===== config.mk =====
export PLATFORM = ihp-sg13g2
export DESIGN_NAME = reg_file_ctx
export DESIGN_NICKNAME = d
export VERILOG_FILES = /design/src/rtl/reg_file_ctx.sv
export SDC_FILE = /design/constraint.sdc
export NUM_CORES = 1
export LEC_CHECK = 0
export ABC_CLOCK_PERIOD_IN_PS = 2300
export BUFFER_PORTS_ARGS = -buffer_cell sg13g2_buf_2
export CORE_AREA = 22 22 256 259
export CTS_BUF_LIST = sg13g2_buf_4
export DETAILED_ROUTE_END_ITERATION = 8
export DIE_AREA = 0 0 278 281
export GPL_TIMING_DRIVEN = 0
export PLACE_DENSITY = 0.68
export SYNTH_ARGS = -nofsm -noshare
export SYNTH_HDL_FRONTEND = slang
export SYNTH_SLANG_ARGS = --single-unit

===== constraint.sdc =====
create_clock -name clk -period 2.3 [get_ports clk]
set_clock_uncertainty 0.15 [all_clocks]
set_input_delay 0.345 -clock clk [delete_from_list [all_inputs] [get_ports clk]]
set_output_delay 0.345 -clock clk [all_outputs]
set_load 0.005 [all_outputs]

===== src/rtl/reg_file_ctx.sv =====
// reg_file_ctx: windowed register file with a full shadow bank and a
// multi-cycle save/restore sequencer for context switching.
//
// Ports:
//   clk          rising-edge clock
//   reset        synchronous, active-high reset (clears regs, shadow, FSM)
//   write        write enable for the rd window
//   rd_addr      write window offset (physical index = RD_BASE + rd_addr)
//   rd_in        write data
//   rs_addr      read window A offset (physical index = RS_BASE + rs_addr)
//   rt_addr      read window B offset (physical index = RT_BASE + rt_addr)
//   rs_out       combinational read A (0 for an out-of-range index)
//   rt_out       combinational read B (0 for an out-of-range index)
//   save_req     request copy regs -> shadow
//   restore_req  request copy shadow -> regs
//   busy         save/restore in progress (writes and requests ignored)
//   done         one-cycle pulse in IDLE after the final copy
//
// Optional feature macro: REG_FILE_CTX_BYPASS_EN
//   When defined, a write that is accepted this cycle is forwarded to any
//   read port addressing the same legal physical index. When undefined, reads
//   show the stored value until after the edge and no forwarding is built.

module reg_file_ctx #(
   parameter int unsigned NUM_REG   = 12,
   parameter int unsigned REG_WIDTH = 8,
   parameter int unsigned RS_AW     = 4,
   parameter int unsigned RT_AW     = 3,
   parameter int unsigned RD_AW     = 2,
   parameter int unsigned RS_BASE   = 0,
   parameter int unsigned RT_BASE   = 4,
   parameter int unsigned RD_BASE   = 8
) (
   input  logic                 clk,
   input  logic                 reset,
   input  logic                 write,
   input  logic [RD_AW-1:0]     rd_addr,
   input  logic [REG_WIDTH-1:0] rd_in,
   input  logic [RS_AW-1:0]     rs_addr,
   input  logic [RT_AW-1:0]     rt_addr,
   output logic [REG_WIDTH-1:0] rs_out,
   output logic [REG_WIDTH-1:0] rt_out,
   input  logic                 save_req,
   input  logic                 restore_req,
   output logic                 busy,
   output logic                 done
);

   // Physical index width: one extra bit so BASE + offset overflow is visible.
   localparam int unsigned IW   = $clog2(NUM_REG) + 1;
   // Array select width: just enough to address NUM_REG entries.
   localparam int unsigned AW   = $clog2(NUM_REG);
   localparam logic [AW-1:0] LAST_IDX = AW'(NUM_REG - 1);

   typedef enum logic [1:0] {
      ST_IDLE    = 2'd0,
      ST_SAVE    = 2'd1,
      ST_RESTORE = 2'd2
   } state_t;

   // Storage
   logic [REG_WIDTH-1:0] regs   [NUM_REG];
   logic [REG_WIDTH-1:0] shadow [NUM_REG];

   // Sequencer state
   state_t          state_q;
   state_t          state_d;
   logic [AW-1:0]   idx_q;
   logic [AW-1:0]   idx_d;
   logic            done_q;
   logic            done_d;
   logic            busy_q;

   // Window decode
   logic [IW-1:0]   rs_idx_c;
   logic [IW-1:0]   rt_idx_c;
   logic [IW-1:0]   rd_idx_c;
   logic            rs_legal_c;
   logic            rt_legal_c;
   logic            rd_legal_c;
   logic            wr_en_c;
   logic [REG_WIDTH-1:0] rs_rd_c;
   logic [REG_WIDTH-1:0] rt_rd_c;

   // Physical index = BASE + offset at IW bits, then a range check.
   always_comb begin
      rs_idx_c   = IW'(RS_BASE) + IW'(rs_addr);
      rt_idx_c   = IW'(RT_BASE) + IW'(rt_addr);
      rd_idx_c   = IW'(RD_BASE) + IW'(rd_addr);
      rs_legal_c = (rs_idx_c < IW'(NUM_REG));
      rt_legal_c = (rt_idx_c < IW'(NUM_REG));
      rd_legal_c = (rd_idx_c < IW'(NUM_REG));
   end

   // Datapath stalls while the sequencer owns the register file.
   assign wr_en_c = write && !busy_q && rd_legal_c;

   // Raw array reads; illegal indices are forced to zero.
   always_comb begin
      rs_rd_c = '0;
      rt_rd_c = '0;
      if (rs_legal_c) rs_rd_c = regs[AW'(rs_idx_c)];
      if (rt_legal_c) rt_rd_c = regs[AW'(rt_idx_c)];
   end

`ifdef REG_FILE_CTX_BYPASS_EN
   // Forward an accepted write to a read port hitting the same index.
   always_comb begin
      rs_out = rs_rd_c;
      rt_out = rt_rd_c;
      if (wr_en_c && rs_legal_c && (rs_idx_c == rd_idx_c)) rs_out = rd_in;
      if (wr_en_c && rt_legal_c && (rt_idx_c == rd_idx_c)) rt_out = rd_in;
   end
`else
   assign rs_out = rs_rd_c;
   assign rt_out = rt_rd_c;
`endif

   // Sequencer state register.
   always_ff @(posedge clk) begin
      if (reset) begin
         state_q <= ST_IDLE;
         idx_q   <= '0;
         done_q  <= 1'b0;
         busy_q  <= 1'b0;
      end else begin
         state_q <= state_d;
         idx_q   <= idx_d;
         done_q  <= done_d;
         busy_q  <= (state_d != ST_IDLE);
      end
   end

   // Sequencer next-state: save beats restore; requests while busy are dropped.
   always_comb begin
      state_d = state_q;
      idx_d   = idx_q;
      done_d  = 1'b0;
      case (state_q)
         ST_IDLE: begin
            if (save_req) begin
               state_d = ST_SAVE;
               idx_d   = '0;
            end else if (restore_req) begin
               state_d = ST_RESTORE;
               idx_d   = '0;
            end
         end
         ST_SAVE, ST_RESTORE: begin
            if (idx_q == LAST_IDX) begin
               state_d = ST_IDLE;
               idx_d   = '0;
               done_d  = 1'b1;
            end else begin
               idx_d = idx_q + AW'(1);
            end
         end
         default: begin
            state_d = ST_IDLE;
            idx_d   = '0;
         end
      endcase
   end

   // Register and shadow storage: reset, one copy per cycle, or a normal write.
   always_ff @(posedge clk) begin
      if (reset) begin
         for (int i = 0; i < int'(NUM_REG); i++) begin
            regs[i]   <= '0;
            shadow[i] <= '0;
         end
      end else begin
         case (state_q)
            ST_SAVE:    shadow[idx_q] <= regs[idx_q];
            ST_RESTORE: regs[idx_q]   <= shadow[idx_q];
            default: begin
               if (wr_en_c) regs[AW'(rd_idx_c)] <= rd_in;
            end
         endcase
      end
   end

   assign busy = busy_q;
   assign done = done_q;

endmodule


==> metrics, run 1 <==
global-route wire length before repair 95.6 mm; total setup violations reported at the end of the flow 0; remaining number of nets flagged by the antenna check after routing 0; Die Span Y 281 um; DR pass1 iterations 4; Warnings, synthesis 1; class of the most critical setup path reg -> reg; global-route total usage across every layer 11.0%; Peak Freq 447 MHz; Least-Margin Pin Slew 0.429 ns; initial antenna violation count 0; # IOs 40; Initial DRC Count 654; RSZ-0062 raised after global routing no; worst hold stages 4; Vias per Instance 6.40; Final Net Count 1761; total number of vias 11336; register bit count reported by yosys 268; number of antenna diodes 0; area of the mapped netlist 27000 um2; Peak supply drop 3.48 mV; Layout fillers 2919; TritonCTS clock tree done; ratio of final minimum period to clock period 97.3%; DIE AREA 78100 um2; Period minus WS final 2.24 ns; run status complete, no violations; worst path arrival time 2.38 ns; post-synthesis area per instance 21.1 um2; crit path max fanout 8; Total Neg Setup Slack 0 ns; pin count of the biggest net entering global routing 9; number of standard cells in the final layout excluding fillers 1770; Layout area overhead 15.7%; count of standard-cell rows 62; gr ovfl total 0; final slew viol count 0; part of the Yosys area used for sequential elements 48.6%; CTS sink cnt 268; number of library cell types mapped by synthesis 30; core area 54800 um2; final worst-path setup slack 0.0614 ns; final WL 66.1 mm; Setup crit end kind flop; count of mapped cells out of synthesis 1280; Final Hold Fails 0; Hold/Removal Path Class in -> reg; number of well-tap cells placed 0; buffers from clock root to sink, at most 3; startpoint class of the critical path flop; Clock Pin Slew Worst Setup and Hold Paths 0.05 ns; most used cells in the layout excluding fill and tap cells sg13g2_dfrbpq_1, sg13g2_tiehi, sg13g2_mux2_1, sg13g2_o21ai_1, sg13g2_buf_1; cell count of the worst reg-to-reg path 11; pins over their fanout limit 0; P_leak 1.61 uW; Total Power 9330 uW; dpl cells 1670; Starting Density 49.3%; maximum level of the CTS H-tree 3; max-cap viol count 0; final weighted congestion of routability-driven global placement 0.469; Reg2Reg Setup Slack 0.06 ns; vias in the first global route 11820; post-detailed-route wirelength per cell 37.3 um; Root Buffer Master sg13g2_buf_4; number of port buffers 31; # DRC 0; number of clock buffers inserted by TritonCTS 60; post-detailed-placement half-perimeter wirelength 50.8 mm; footprint of the multi-input gates 12400 um2; source-to-sink clock delay at the later pin of the worst-skew pair 0.42 ns; pre-CTS setup slack -0.729 ns; power density cells 298 nW/um2; normalized max-slew margin 82.9%; layout cell share with drive strength beyond 1 12.3%; chip width 278 um; area of all sequential standard cells 13100 um2; Required @ worst endpoint 2.44 ns
==> path summary, 6_finish.rpt <==
path / startpoint / end
worst max-delay path: flop / regs[13][5]$_DFFE_PP_
worst min-delay path: reset / regs[5][7]$_SDFFCE_PN0P_
worst max register to register: flop / regs[13][5]$_DFFE_PP_
worst min register to register: shadow[12][5]$_DFFE_PP_ / shadow[12][5]$_DFFE_PP_
==> area by class of cell <==
type	count	share of cell area (%)
inverter	15	0.261
timing repair buffer	130	3.75
tie	268	6.22
clock buffer	65	3.02
clock inverter	28	0.511
multi-input combinational	851	39.6
sequential	268	42.0
buffer	145	4.62
==> state kept, by name, summed over array words and instances, names as in the netlist, named ones only <==
register and cells:
busy 1, idx_q 4, done 1, shadow 128, state_q 2, regs 128
==> through the flow <==
| stage | util, % | cell area, um2 | hold slack [ns] |
|---|---|---|---|
| 4_1_cts | 56.9 | 31200 | 0.115 |
| 3_3_place_gp | 53.4 | 29200 | 0.122 |
| 3_5_place_dp | 54.6 | 29900 | 0.128 |
| 6_report | 57.1 | 31300 | 0.124 |
| 5_1_grt | 57.1 | 31300 | 0.100 |
| 2_1_floorplan | - | 29000 | 0.112 |
==> synth_stat cells <==
library cell,number,area (um2)
sg13g2_dfrbpq_1,268,13100
sg13g2_nand3_1,20,181
sg13g2_a21oi_1,26,236
sg13g2_nor2_2,1,10.9
sg13g2_buf_4,18,261
sg13g2_nand2_1,56,406
sg13g2_nor2b_1,114,1030
sg13g2_nand4_1,4,43.5
sg13g2_nand2b_1,17,154
sg13g2_xnor2_1,1,14.5
sg13g2_buf_1,72,523
sg13g2_xor2_1,1,14.5
sg13g2_mux2_1,195,3540
sg13g2_mux4_1,89,3390
sg13g2_buf_8,10,236
sg13g2_buf_2,45,408
sg13g2_and3_1,3,38.1
sg13g2_o21ai_1,147,1330
sg13g2_nor4_1,5,54.4
sg13g2_nor3_1,6,54.4
sg13g2_inv_1,15,81.6
sg13g2_nor3_2,1,16.3
sg13g2_or3_1,1,12.7
sg13g2_or2_1,5,45.4
sg13g2_a21o_1,1,12.7
sg13g2_nor2_1,30,218
sg13g2_and2_1,8,72.6
sg13g2_a22oi_1,16,174
sg13g2_nand3b_1,104,1320
sg13g2_tiehi,1,7.26
==> logic make-up (layout without fill, tap and decap cells) <==
group | Yosys count | in the layout | synth area share [%]
simple gates | 375 | 375 | 13.6
mux | 284 | 284 | 25.6
flops | 268 | 268 | 48.6
compound gates | 190 | 190 | 6.50
buf+inv | 160 | 383 | 5.59
xor+xnor | 2 | 2 | 0.107
other cells | 1 | 268 | 0.0269
==> power by group <==
group	internal (uW)	switching (uW)
combinational	319	378
clock	1070	1240
sequential	6310	10.8
==> critical path, stage by stage (launching register included) <==
cell,delay [ns]
sg13g2_dfrbpq_1,0.22
sg13g2_buf_2,0.13
sg13g2_buf_4,0.14
sg13g2_buf_2,0.13
sg13g2_buf_2,0.20
sg13g2_mux2_1,0.22
sg13g2_mux4_1,0.21
sg13g2_nor3_1,0.14
sg13g2_a21oi_2,0.10
sg13g2_buf_4,0.12
sg13g2_buf_1,0.18
sg13g2_mux2_1,0.17
==> layer usage <==
metal / up-vias / share of wire [%] / wire [um] / global-route usage [%]
Metal3: 328 / 43 / 28600 / 17.1
Metal5: - / 0.029 / 19 / 0
Metal4: 4 / 4.8 / 3170 / 0.904
Metal1: 5588 / - / - / -
Metal2: 5416 / 52 / 34300 / 26.9
==> timing repair <==
item,4_1_cts,5_1_grt
pin swaps,2,2
setup endpoints to repair,251,136
hold endpoints to repair,2,0
setup buffers,4,1
gates resized for setup,37,22
hold buffers,2,0
Power figures use the tool's default switching activity.
==> run 2: changes to the inputs <==
==> config.mk (replaced) <==
export PLATFORM = ihp-sg13g2
export DESIGN_NAME = reg_file_ctx
export DESIGN_NICKNAME = d
export VERILOG_FILES = /design/src/rtl/reg_file_ctx.sv
export SDC_FILE = /design/constraint.sdc
export NUM_CORES = 1
export LEC_CHECK = 0
export ABC_AREA = 1
export ABC_CLOCK_PERIOD_IN_PS = 2300
export BUFFER_PORTS_ARGS = -buffer_cell sg13g2_buf_2
export CORE_AREA = 22 22 265 268
export CTS_BUF_LIST = sg13g2_buf_4
export DETAILED_ROUTE_END_ITERATION = 8
export DIE_AREA = 0 0 287 290
export GPL_TIMING_DRIVEN = 0
export PLACE_DENSITY = 0.67
export SYNTH_ARGS = -nofsm -noshare
export SYNTH_HDL_FRONTEND = slang
export SYNTH_SLANG_ARGS = --single-unit
==> run 2 against run 1 <==
Power increased by 2.4%; area after synthesis increased by 7.8%; register-to-register slack got worse by 0.03 ns; sequential cell count unchanged; hold slack got worse by 0.079 ns; combinational power increased by 51%; setup slack got worse by 0.025 ns; highest routed layer unchanged; largest cell class unchanged; critical path depth increased by 3.
==> metrics, run 2 <==
RSZ-0062 raised after global routing no; Clk network pwr share 22.6% (-2.2 points); slowest stage cell, crit path sg13g2_buf_1; post-synthesis area per instance 14.0 um2 (-34%); P_leak 1.71 uW (+6.1%); number of clock buffers inserted by TritonCTS 57 (-5.0%); vias in the first global route 15540 (+31%); number of port buffers 32 (+3.2%); Starting Density 49.6% (+0.23 points); commonest non-fill, non-tap cell in the layout sg13g2_nand2_1; capturing element of the worst setup path regs[8][7]$_SDFFCE_PN0P_; combinational cell fraction of total power 11.0% (+3.5 points); Root Buffer Master sg13g2_buf_4; Reg-to-Reg End regs[8][7]$_SDFFCE_PN0P_; GR Util Metal4 1.30% (+0.39 points); Clock Pin Slew Worst Setup and Hold Paths 0.05 ns (about the same); Metal2 global-route usage 27.8% (+0.85 points); remaining number of nets flagged by the antenna check after routing 0 (unchanged); source-to-sink clock delay at the later pin of the worst-skew pair 0.41 ns (about the same); post-detailed-route wirelength per cell 32.3 um (-13%); Warnings, synthesis 1 (unchanged); Layout fillers 3392 (+16%); P_sw 1940 uW (+19%); Vias per Instance 6.11 (-4.6%); dpl cells 2511 (+50%); CP peak stage delay 0.26 ns (+0.04 ns); Least-Margin Pin Slew 0.465 ns (+0.0359 ns); # IOs 40 (unchanged); Required @ worst endpoint 2.44 ns (about the same); crit path max fanout 8 (unchanged); worst path cell trace buf_4 > buf_4 > buf_2 > buf_1 > nand3_1 > nand3_1 > nand3_1 > nand3_1 > nand2_1 > buf_2 > buf_2 > buf_2 > nand2_1 > nand2_2; post-detailed-placement half-perimeter wirelength 67.1 mm (+32%); Peak Freq 442 MHz (-1.1%); Final Hold Fails 0 (unchanged); Period minus WS final 2.26 ns (+0.0254 ns); Setup crit end kind flop; registers with the highest flip-flop counts regs: 128 flops, shadow: 128 flops, idx_q: 4 flops; global-route total usage across every layer 13.1% (+2.2 points); fin util 57.0% (-0.11 points); count of standard-cell rows 64 (+3.2%); CTS sink cnt 268 (unchanged); TritonCTS clock tree done; worst path arrival time 2.41 ns (+0.03 ns); buffers from clock root to sink, at most 3 (unchanged); count of mapped cells out of synthesis 2085 (+63%); Sw Ratio 20.3% (+2.9 points); global-route wire length before repair 120 mm (+26%); Layout area overhead 15.0%; proportion of netlist area held by the largest area contributor 45.1% (-3.5 points); cell taking the most area after synthesis sg13g2_dfrbpq_1; dominant register cell in the synthesized netlist sg13g2_dfrbpq_1; register bit count reported by yosys 268 (unchanged); run status complete, no violations; Peak supply drop 11.9 mV (+240%); Hold/Removal Path Class in -> reg; internal portion of total power 7620 uW (-1.2%); total number of vias 15866 (+40%); chip width 287 um (+3.2%); footprint of the multi-input gates 12900 um2 (+4.0%); number of antenna diodes 0 (unchanged); core area 58800 um2 (+7.3%); area of all sequential standard cells 13100 um2 (unchanged); class of the most critical setup path reg -> reg; final slew viol count 0 (unchanged); Final Net Count 2593 (+47%); layout cell share with drive strength beyond 1 17.3% (+5.0 points); part of the Yosys area used for sequential elements 45.1% (-3.5 points); part of the total power dissipated in sequential elements 66.5% (-1.2 points); cell count of the worst reg-to-reg path 14 (+3); pins over their fanout limit 0 (unchanged); gr ovfl total 0 (unchanged); final weighted congestion of routability-driven global placement 0.556 (+18%); Die Span Y 290 um (+3.2%); number of well-tap cells placed 0 (unchanged); max-cap viol count 0 (unchanged); Initial DRC Count 1379 (+110%); Metal3 layer usage reported by global route 23.0% (+5.9 points); initial antenna violation count 0 (unchanged); routing layer with the top usage in global route Metal2; DIE AREA 83200 um2 (+6.5%); number of library cell types mapped by synthesis 26 (-13%); most common cell in the synthesized netlist sg13g2_nand2_1; pin count of the biggest net entering global routing 9 (unchanged); power density cells 286 nW/um2 (-4.3%); number of standard cells in the final layout excluding fillers 2598 (+47%); final WL 83.9 mm (+27%); biggest area contributors in the synthesized netlist sg13g2_dfrbpq_1, sg13g2_nand2_1, sg13g2_nand3_1; most used cells in the layout excluding fill and tap cells sg13g2_nand2_1, sg13g2_nand3_1, sg13g2_dfrbpq_1, sg13g2_tiehi, sg13g2_o21ai_1; startpoint class of the critical path flop; ratio of final minimum period to clock period 98.4% (+1.1 points); total setup violations reported at the end of the flow 0 (unchanged); DR pass1 iterations 5 (+1); # DRC 0 (unchanged); most instantiated cells after synthesis sg13g2_nand2_1, sg13g2_nand3_1, sg13g2_dfrbpq_1; Reg2Reg Setup Slack 0.04 ns (-0.03 ns); maximum level of the CTS H-tree 3 (unchanged); area of the mapped netlist 29100 um2 (+7.8%); normalized max-slew margin 81.5% (-1.4 points)
## run 2: cell count changes after synthesis, moves of 27 or more
cell,delta
sg13g2_mux2_1,-190
sg13g2_mux4_1,-89
sg13g2_nand3_1,+249
sg13g2_nand2_2,+128
sg13g2_buf_2,+30
sg13g2_nor2_1,+48
sg13g2_inv_1,+112
sg13g2_nor2b_1,-113
sg13g2_nor2_2,+27
sg13g2_nand2b_1,+44
sg13g2_nand3b_1,-101
sg13g2_nand2_1,+457
sg13g2_a21oi_1,+115
sg13g2_o21ai_1,+36
## run 2: metrics by stage
step	TNS (ns)	setup WS (ns)	hold slack [ns]	instance area, um2	total power (uW)
4_1_cts	0	0.000474	0.0192	33400	9500
6_report	0	0.0360	0.0456	33500	9560
5_1_grt	0	0.00294	0.0274	33500	9800
3_3_place_gp	0	0.380	0.128	31300	7340
3_5_place_dp	-40.30	-0.423	0.130	32300	7420
2_1_floorplan	0	0.698	0.117	31100	7010
## run 2: cell families (layout without fill, tap and decap cells)
logic type / after synthesis / in the layout / synth area share (%)
AND/OR/NAND/NOR: 1109 / 1109 / 31.9
AO/OA/AOI/OAI: 371 / 371 / 12.0
buffers and inverters: 331 / 577 / 10.6
flip-flops: 268 / 268 / 45.1
multiplexers: 5 / 5 / 0.312
other: 1 / 268 / 0.0249
## run 2: per-layer routing
layer	share of wire (%)	wire length, um
Metal5	2.6	2180
Metal2	41	34100
Metal4	9.3	7810
Metal3	48	39900
## run 2: worst min-delay path by stage
stage                     cells after the start                   startpoint                     endpoint
after floorplan                               2  shadow[11][3]$_SDFFCE_PN0P_  shadow[11][3]$_SDFFCE_PN0P_
after global placement                        2  shadow[11][3]$_SDFFCE_PN0P_  shadow[11][3]$_SDFFCE_PN0P_
after detailed placement                      2  shadow[11][4]$_SDFFCE_PN0P_  shadow[11][4]$_SDFFCE_PN0P_
after CTS                                     3                     save_req        state_q[0]$_SDFF_PP0_
after global routing                          3                  restore_req        state_q[1]$_SDFF_PP0_
final                                         3                  restore_req        state_q[1]$_SDFF_PP0_
## run 2: what timing repair did
action,in CTS,in global routing
hold buffers,0,1
endpoints found under the setup margin,167,127
pin swaps,2,5
hold endpoints to repair,0,1
gates resized for setup,36,24
setup buffers,0,0
## run 2: power groups by stage
| stage | clock (uW) | sequential [uW] | combinational [uW] |
|---|---|---|---|
| CTS | 2140 | 6350 | 1000 |
| finish | 2160 | 6360 | 1050 |
| floorplan | 0 | 6430 | 578 |
| global route | 2330 | 6350 | 1120 |
| global placement | 0 | 6440 | 900 |
| detailed placement | 0 | 6440 | 981 |
## run 2: critical path: cells and delay by family, from the launching register on
kind,cells,cell delay (ns)
buffers and inverters,7,1.08
DFF,1,0.18
and+or+nand+nor,7,0.74
## run 2: cell type report
type | instances | area share [%]
repair buffers | 160 | 4.14
inverters | 137 | 2.35
flip-flops and latches | 268 | 39.2
tie cells | 268 | 5.81
clock inverters | 29 | 0.531
clock buffers | 57 | 2.47
multi-input cells | 1485 | 38.5
plain buffers | 194 | 6.99
==> run 3: changes to the inputs <==
--- a/config.mk
+++ b/config.mk
@@ -6,14 +6,15 @@
 export NUM_CORES = 1
 export LEC_CHECK = 0
 export ABC_AREA = 1
-export ABC_CLOCK_PERIOD_IN_PS = 2300
+export ABC_CLOCK_PERIOD_IN_PS = 2650
 export BUFFER_PORTS_ARGS = -buffer_cell sg13g2_buf_2
 export CORE_AREA = 22 22 265 268
 export CTS_BUF_LIST = sg13g2_buf_4
 export DETAILED_ROUTE_END_ITERATION = 8
 export DIE_AREA = 0 0 287 290
+export GPL_ROUTABILITY_DRIVEN = 1
 export GPL_TIMING_DRIVEN = 0
-export PLACE_DENSITY = 0.67
+export PLACE_DENSITY = 0.74
 export SYNTH_ARGS = -nofsm -noshare
 export SYNTH_HDL_FRONTEND = slang
 export SYNTH_SLANG_ARGS = --single-unit
==> constraint.sdc (replaced) <==
create_clock -name clk -period 2.65 [get_ports clk]
set_clock_uncertainty 0.15 [all_clocks]
set_input_delay 0.3975 -clock clk [delete_from_list [all_inputs] [get_ports clk]]
set_output_delay 0.3975 -clock clk [all_outputs]
set_load 0.005 [all_outputs]
==> run 3 against run 2 <==
First-iteration DRC count rose by 26%; largest cell class unchanged; wire length rose by 0.14%; via count increased by 2.4%; critical path type unchanged.
==> metrics, run 3 (synthesized netlist as in run 2, its figures left out) <==
run status complete, no violations; maximum level of the CTS H-tree 3 (unchanged); CTS sink cnt 268 (unchanged); final slew viol count 0 (unchanged); chip width 287 um (unchanged); pin count of the biggest net entering global routing 9 (unchanged); worst path arrival time 2.70 ns (+0.29 ns); Die Span Y 290 um (unchanged); Final Net Count 2592 (-0.039%); WL Metal3 38.7 mm (-3.0%); # IOs 40 (unchanged); Root Buffer Master sg13g2_buf_4; Final Hold Fails 0 (unchanged); Required @ worst endpoint 2.78 ns (+0.34 ns); post-detailed-route wirelength per cell 32.4 um (+0.37%); vias in the first global route 15681 (+0.91%); CP peak stage delay 0.29 ns (+0.03 ns); Reg2Reg Setup Slack 0.07 ns (+0.04 ns); # DRC 0 (unchanged); TritonCTS clock tree done; count of standard-cell rows 64 (unchanged); Hold/Removal Path Class in -> reg; ratio of final minimum period to clock period 97.3% (-1.1 points); power density cells 249 nW/um2 (-13%); number of standard cells in the final layout excluding fillers 2592 (-0.23%); gate family responsible for the most delay along the worst path buffers and inverters; Starting Density 49.6% (unchanged); Layout area overhead 14.2%; worst path cell trace buf_4 > buf_1 > inv_2 > buf_8 > buf_2 > buf_4 > buf_1 > o21ai_1 > nand3_1 > nand3_1 > nand2_1 > buf_4 > buf_2 > buf_1 > nand2_1 > nand2_1; source-to-sink clock delay at the later pin of the worst-skew pair 0.42 ns (about the same); Post CTS Setup Buffer Count 0 (unchanged); Metal4 WL post-DR 10.1 mm (+29%); Period minus WS final 2.58 ns (+0.315 ns); Setup crit end kind flop; startpoint class of the critical path flop; remaining number of nets flagged by the antenna check after routing 0 (unchanged); class of the most critical setup path reg -> reg; slowest stage cell, crit path sg13g2_buf_1; commonest non-fill, non-tap cell in the layout sg13g2_nand2_1; dpl cells 2511 (unchanged); number of clock buffers inserted by TritonCTS 57 (unchanged); max-cap viol count 0 (unchanged); normalized max-slew margin 82.2% (+0.74 points); Peak supply drop 10.2 mV (-15%); number of port buffers 32 (unchanged); crit path max fanout 8 (unchanged); buffers from clock root to sink, at most 3 (unchanged); Vias per Instance 6.27 (+2.6%); number of buffers added to fix hold violations after cts 0 (unchanged); Total Neg Setup Slack 0 ns (unchanged); DIE AREA 83200 um2 (unchanged); final WL 84.0 mm (+0.14%); core area 58800 um2 (unchanged); Peak Freq 388 MHz (-12%); global-route wire length before repair 121 mm (+0.57%); Buf/Inv on CP 10 (+3); layout cell share with drive strength beyond 1 16.4% (-0.92 points); number of well-tap cells placed 0 (unchanged); pins over their fanout limit 0 (unchanged); Placed Area 32300 um2 (unchanged); Least-Margin Pin Slew 0.446 ns (-0.0185 ns); Initial DRC Count 1731 (+26%); number of antenna diodes 0 (unchanged); total setup violations reported at the end of the flow 0 (unchanged); P_leak 1.73 uW (+1.0%); Clock Pin Slew Worst Setup and Hold Paths 0.04 ns (about the same); post-detailed-placement half-perimeter wirelength 66.7 mm (-0.70%); finished layout cell area 33300 um2 (-0.62%); most used cells in the layout excluding fill and tap cells sg13g2_nand2_1, sg13g2_nand3_1, sg13g2_dfrbpq_1, sg13g2_tiehi, sg13g2_o21ai_1; initial antenna violation count 0 (unchanged); total number of vias 16246 (+2.4%); gr ovfl total 0 (unchanged); global-route total usage across every layer 13.1% (-0.075 points); RSZ-0062 raised after global routing no; final weighted congestion of routability-driven global placement 0.630 (+13%); registers with the highest flip-flop counts regs: 128 flops, shadow: 128 flops, idx_q: 4 flops; DR pass1 iterations 5 (unchanged); Metal2 wire length 34.4 mm (+0.97%)
run 3: what timing repair did:
action                     CTS  global route
setup endpoints to repair   17           119
gates cloned                 0             0
gates resized for setup      3            12
run 3: area by class of cell:
type / instances / area, um2
Tie cell: 268 / 1950
Multi-Input combinational cell: 1485 / 12900
Timing Repair Buffer: 159 / 1240
Clock inverter: 24 / 145
Buffer: 194 / 2310
Sequential cell: 268 / 13100
Fill cell: 3337 / 25500
Inverter: 137 / 786
Clock buffer: 57 / 827
run 3: final timing paths:
kind	startpoint	depth (start not counted)	to
worst max register to register	flop	16	shadow[0][2]$_SDFFCE_PN0P_
worst min-delay path	restore_req	3	state_q[1]$_SDFF_PP0_
worst min register to register	shadow[6][4]$_SDFFCE_PN0P_	2	shadow[6][4]$_SDFFCE_PN0P_
worst max-delay path	flop	16	shadow[0][2]$_SDFFCE_PN0P_
run 3: worst register-to-register path: cells and delay by family, from the launching register on:
family | cells | stage delay (ns)
compound gates | 1 | 0.16
buf+inv | 10 | 1.50
flops | 1 | 0.18
simple gates | 5 | 0.49
run 3: where the power goes:
group	total (uW)	internal [uW]	switching, uW
registers	5520	5490	22.5
clock network	1870	823	1050
logic	897	262	635
run 3: per-layer routing:
metal / global-route usage [%] / part of all wire (%)
Metal4: 2.27 / 12
Metal3: 22.2 / 46
Metal2: 28.4 / 41
Metal5: 0.0542 / 1.1
run 3: through the flow:
step	power [uW]	setup WS (ns)	util [%]	hold WS, ns
2_1_floorplan	6080	0.976	-	0.117
3_3_place_gp	6370	0.637	53.4	0.127
3_5_place_dp	6440	-0.0224	54.9	0.131
4_1_cts	8210	0.00753	56.6	0.0779
5_1_grt	8470	0.00641	56.6	0.0550
6_report	8280	0.0715	56.6	0.100
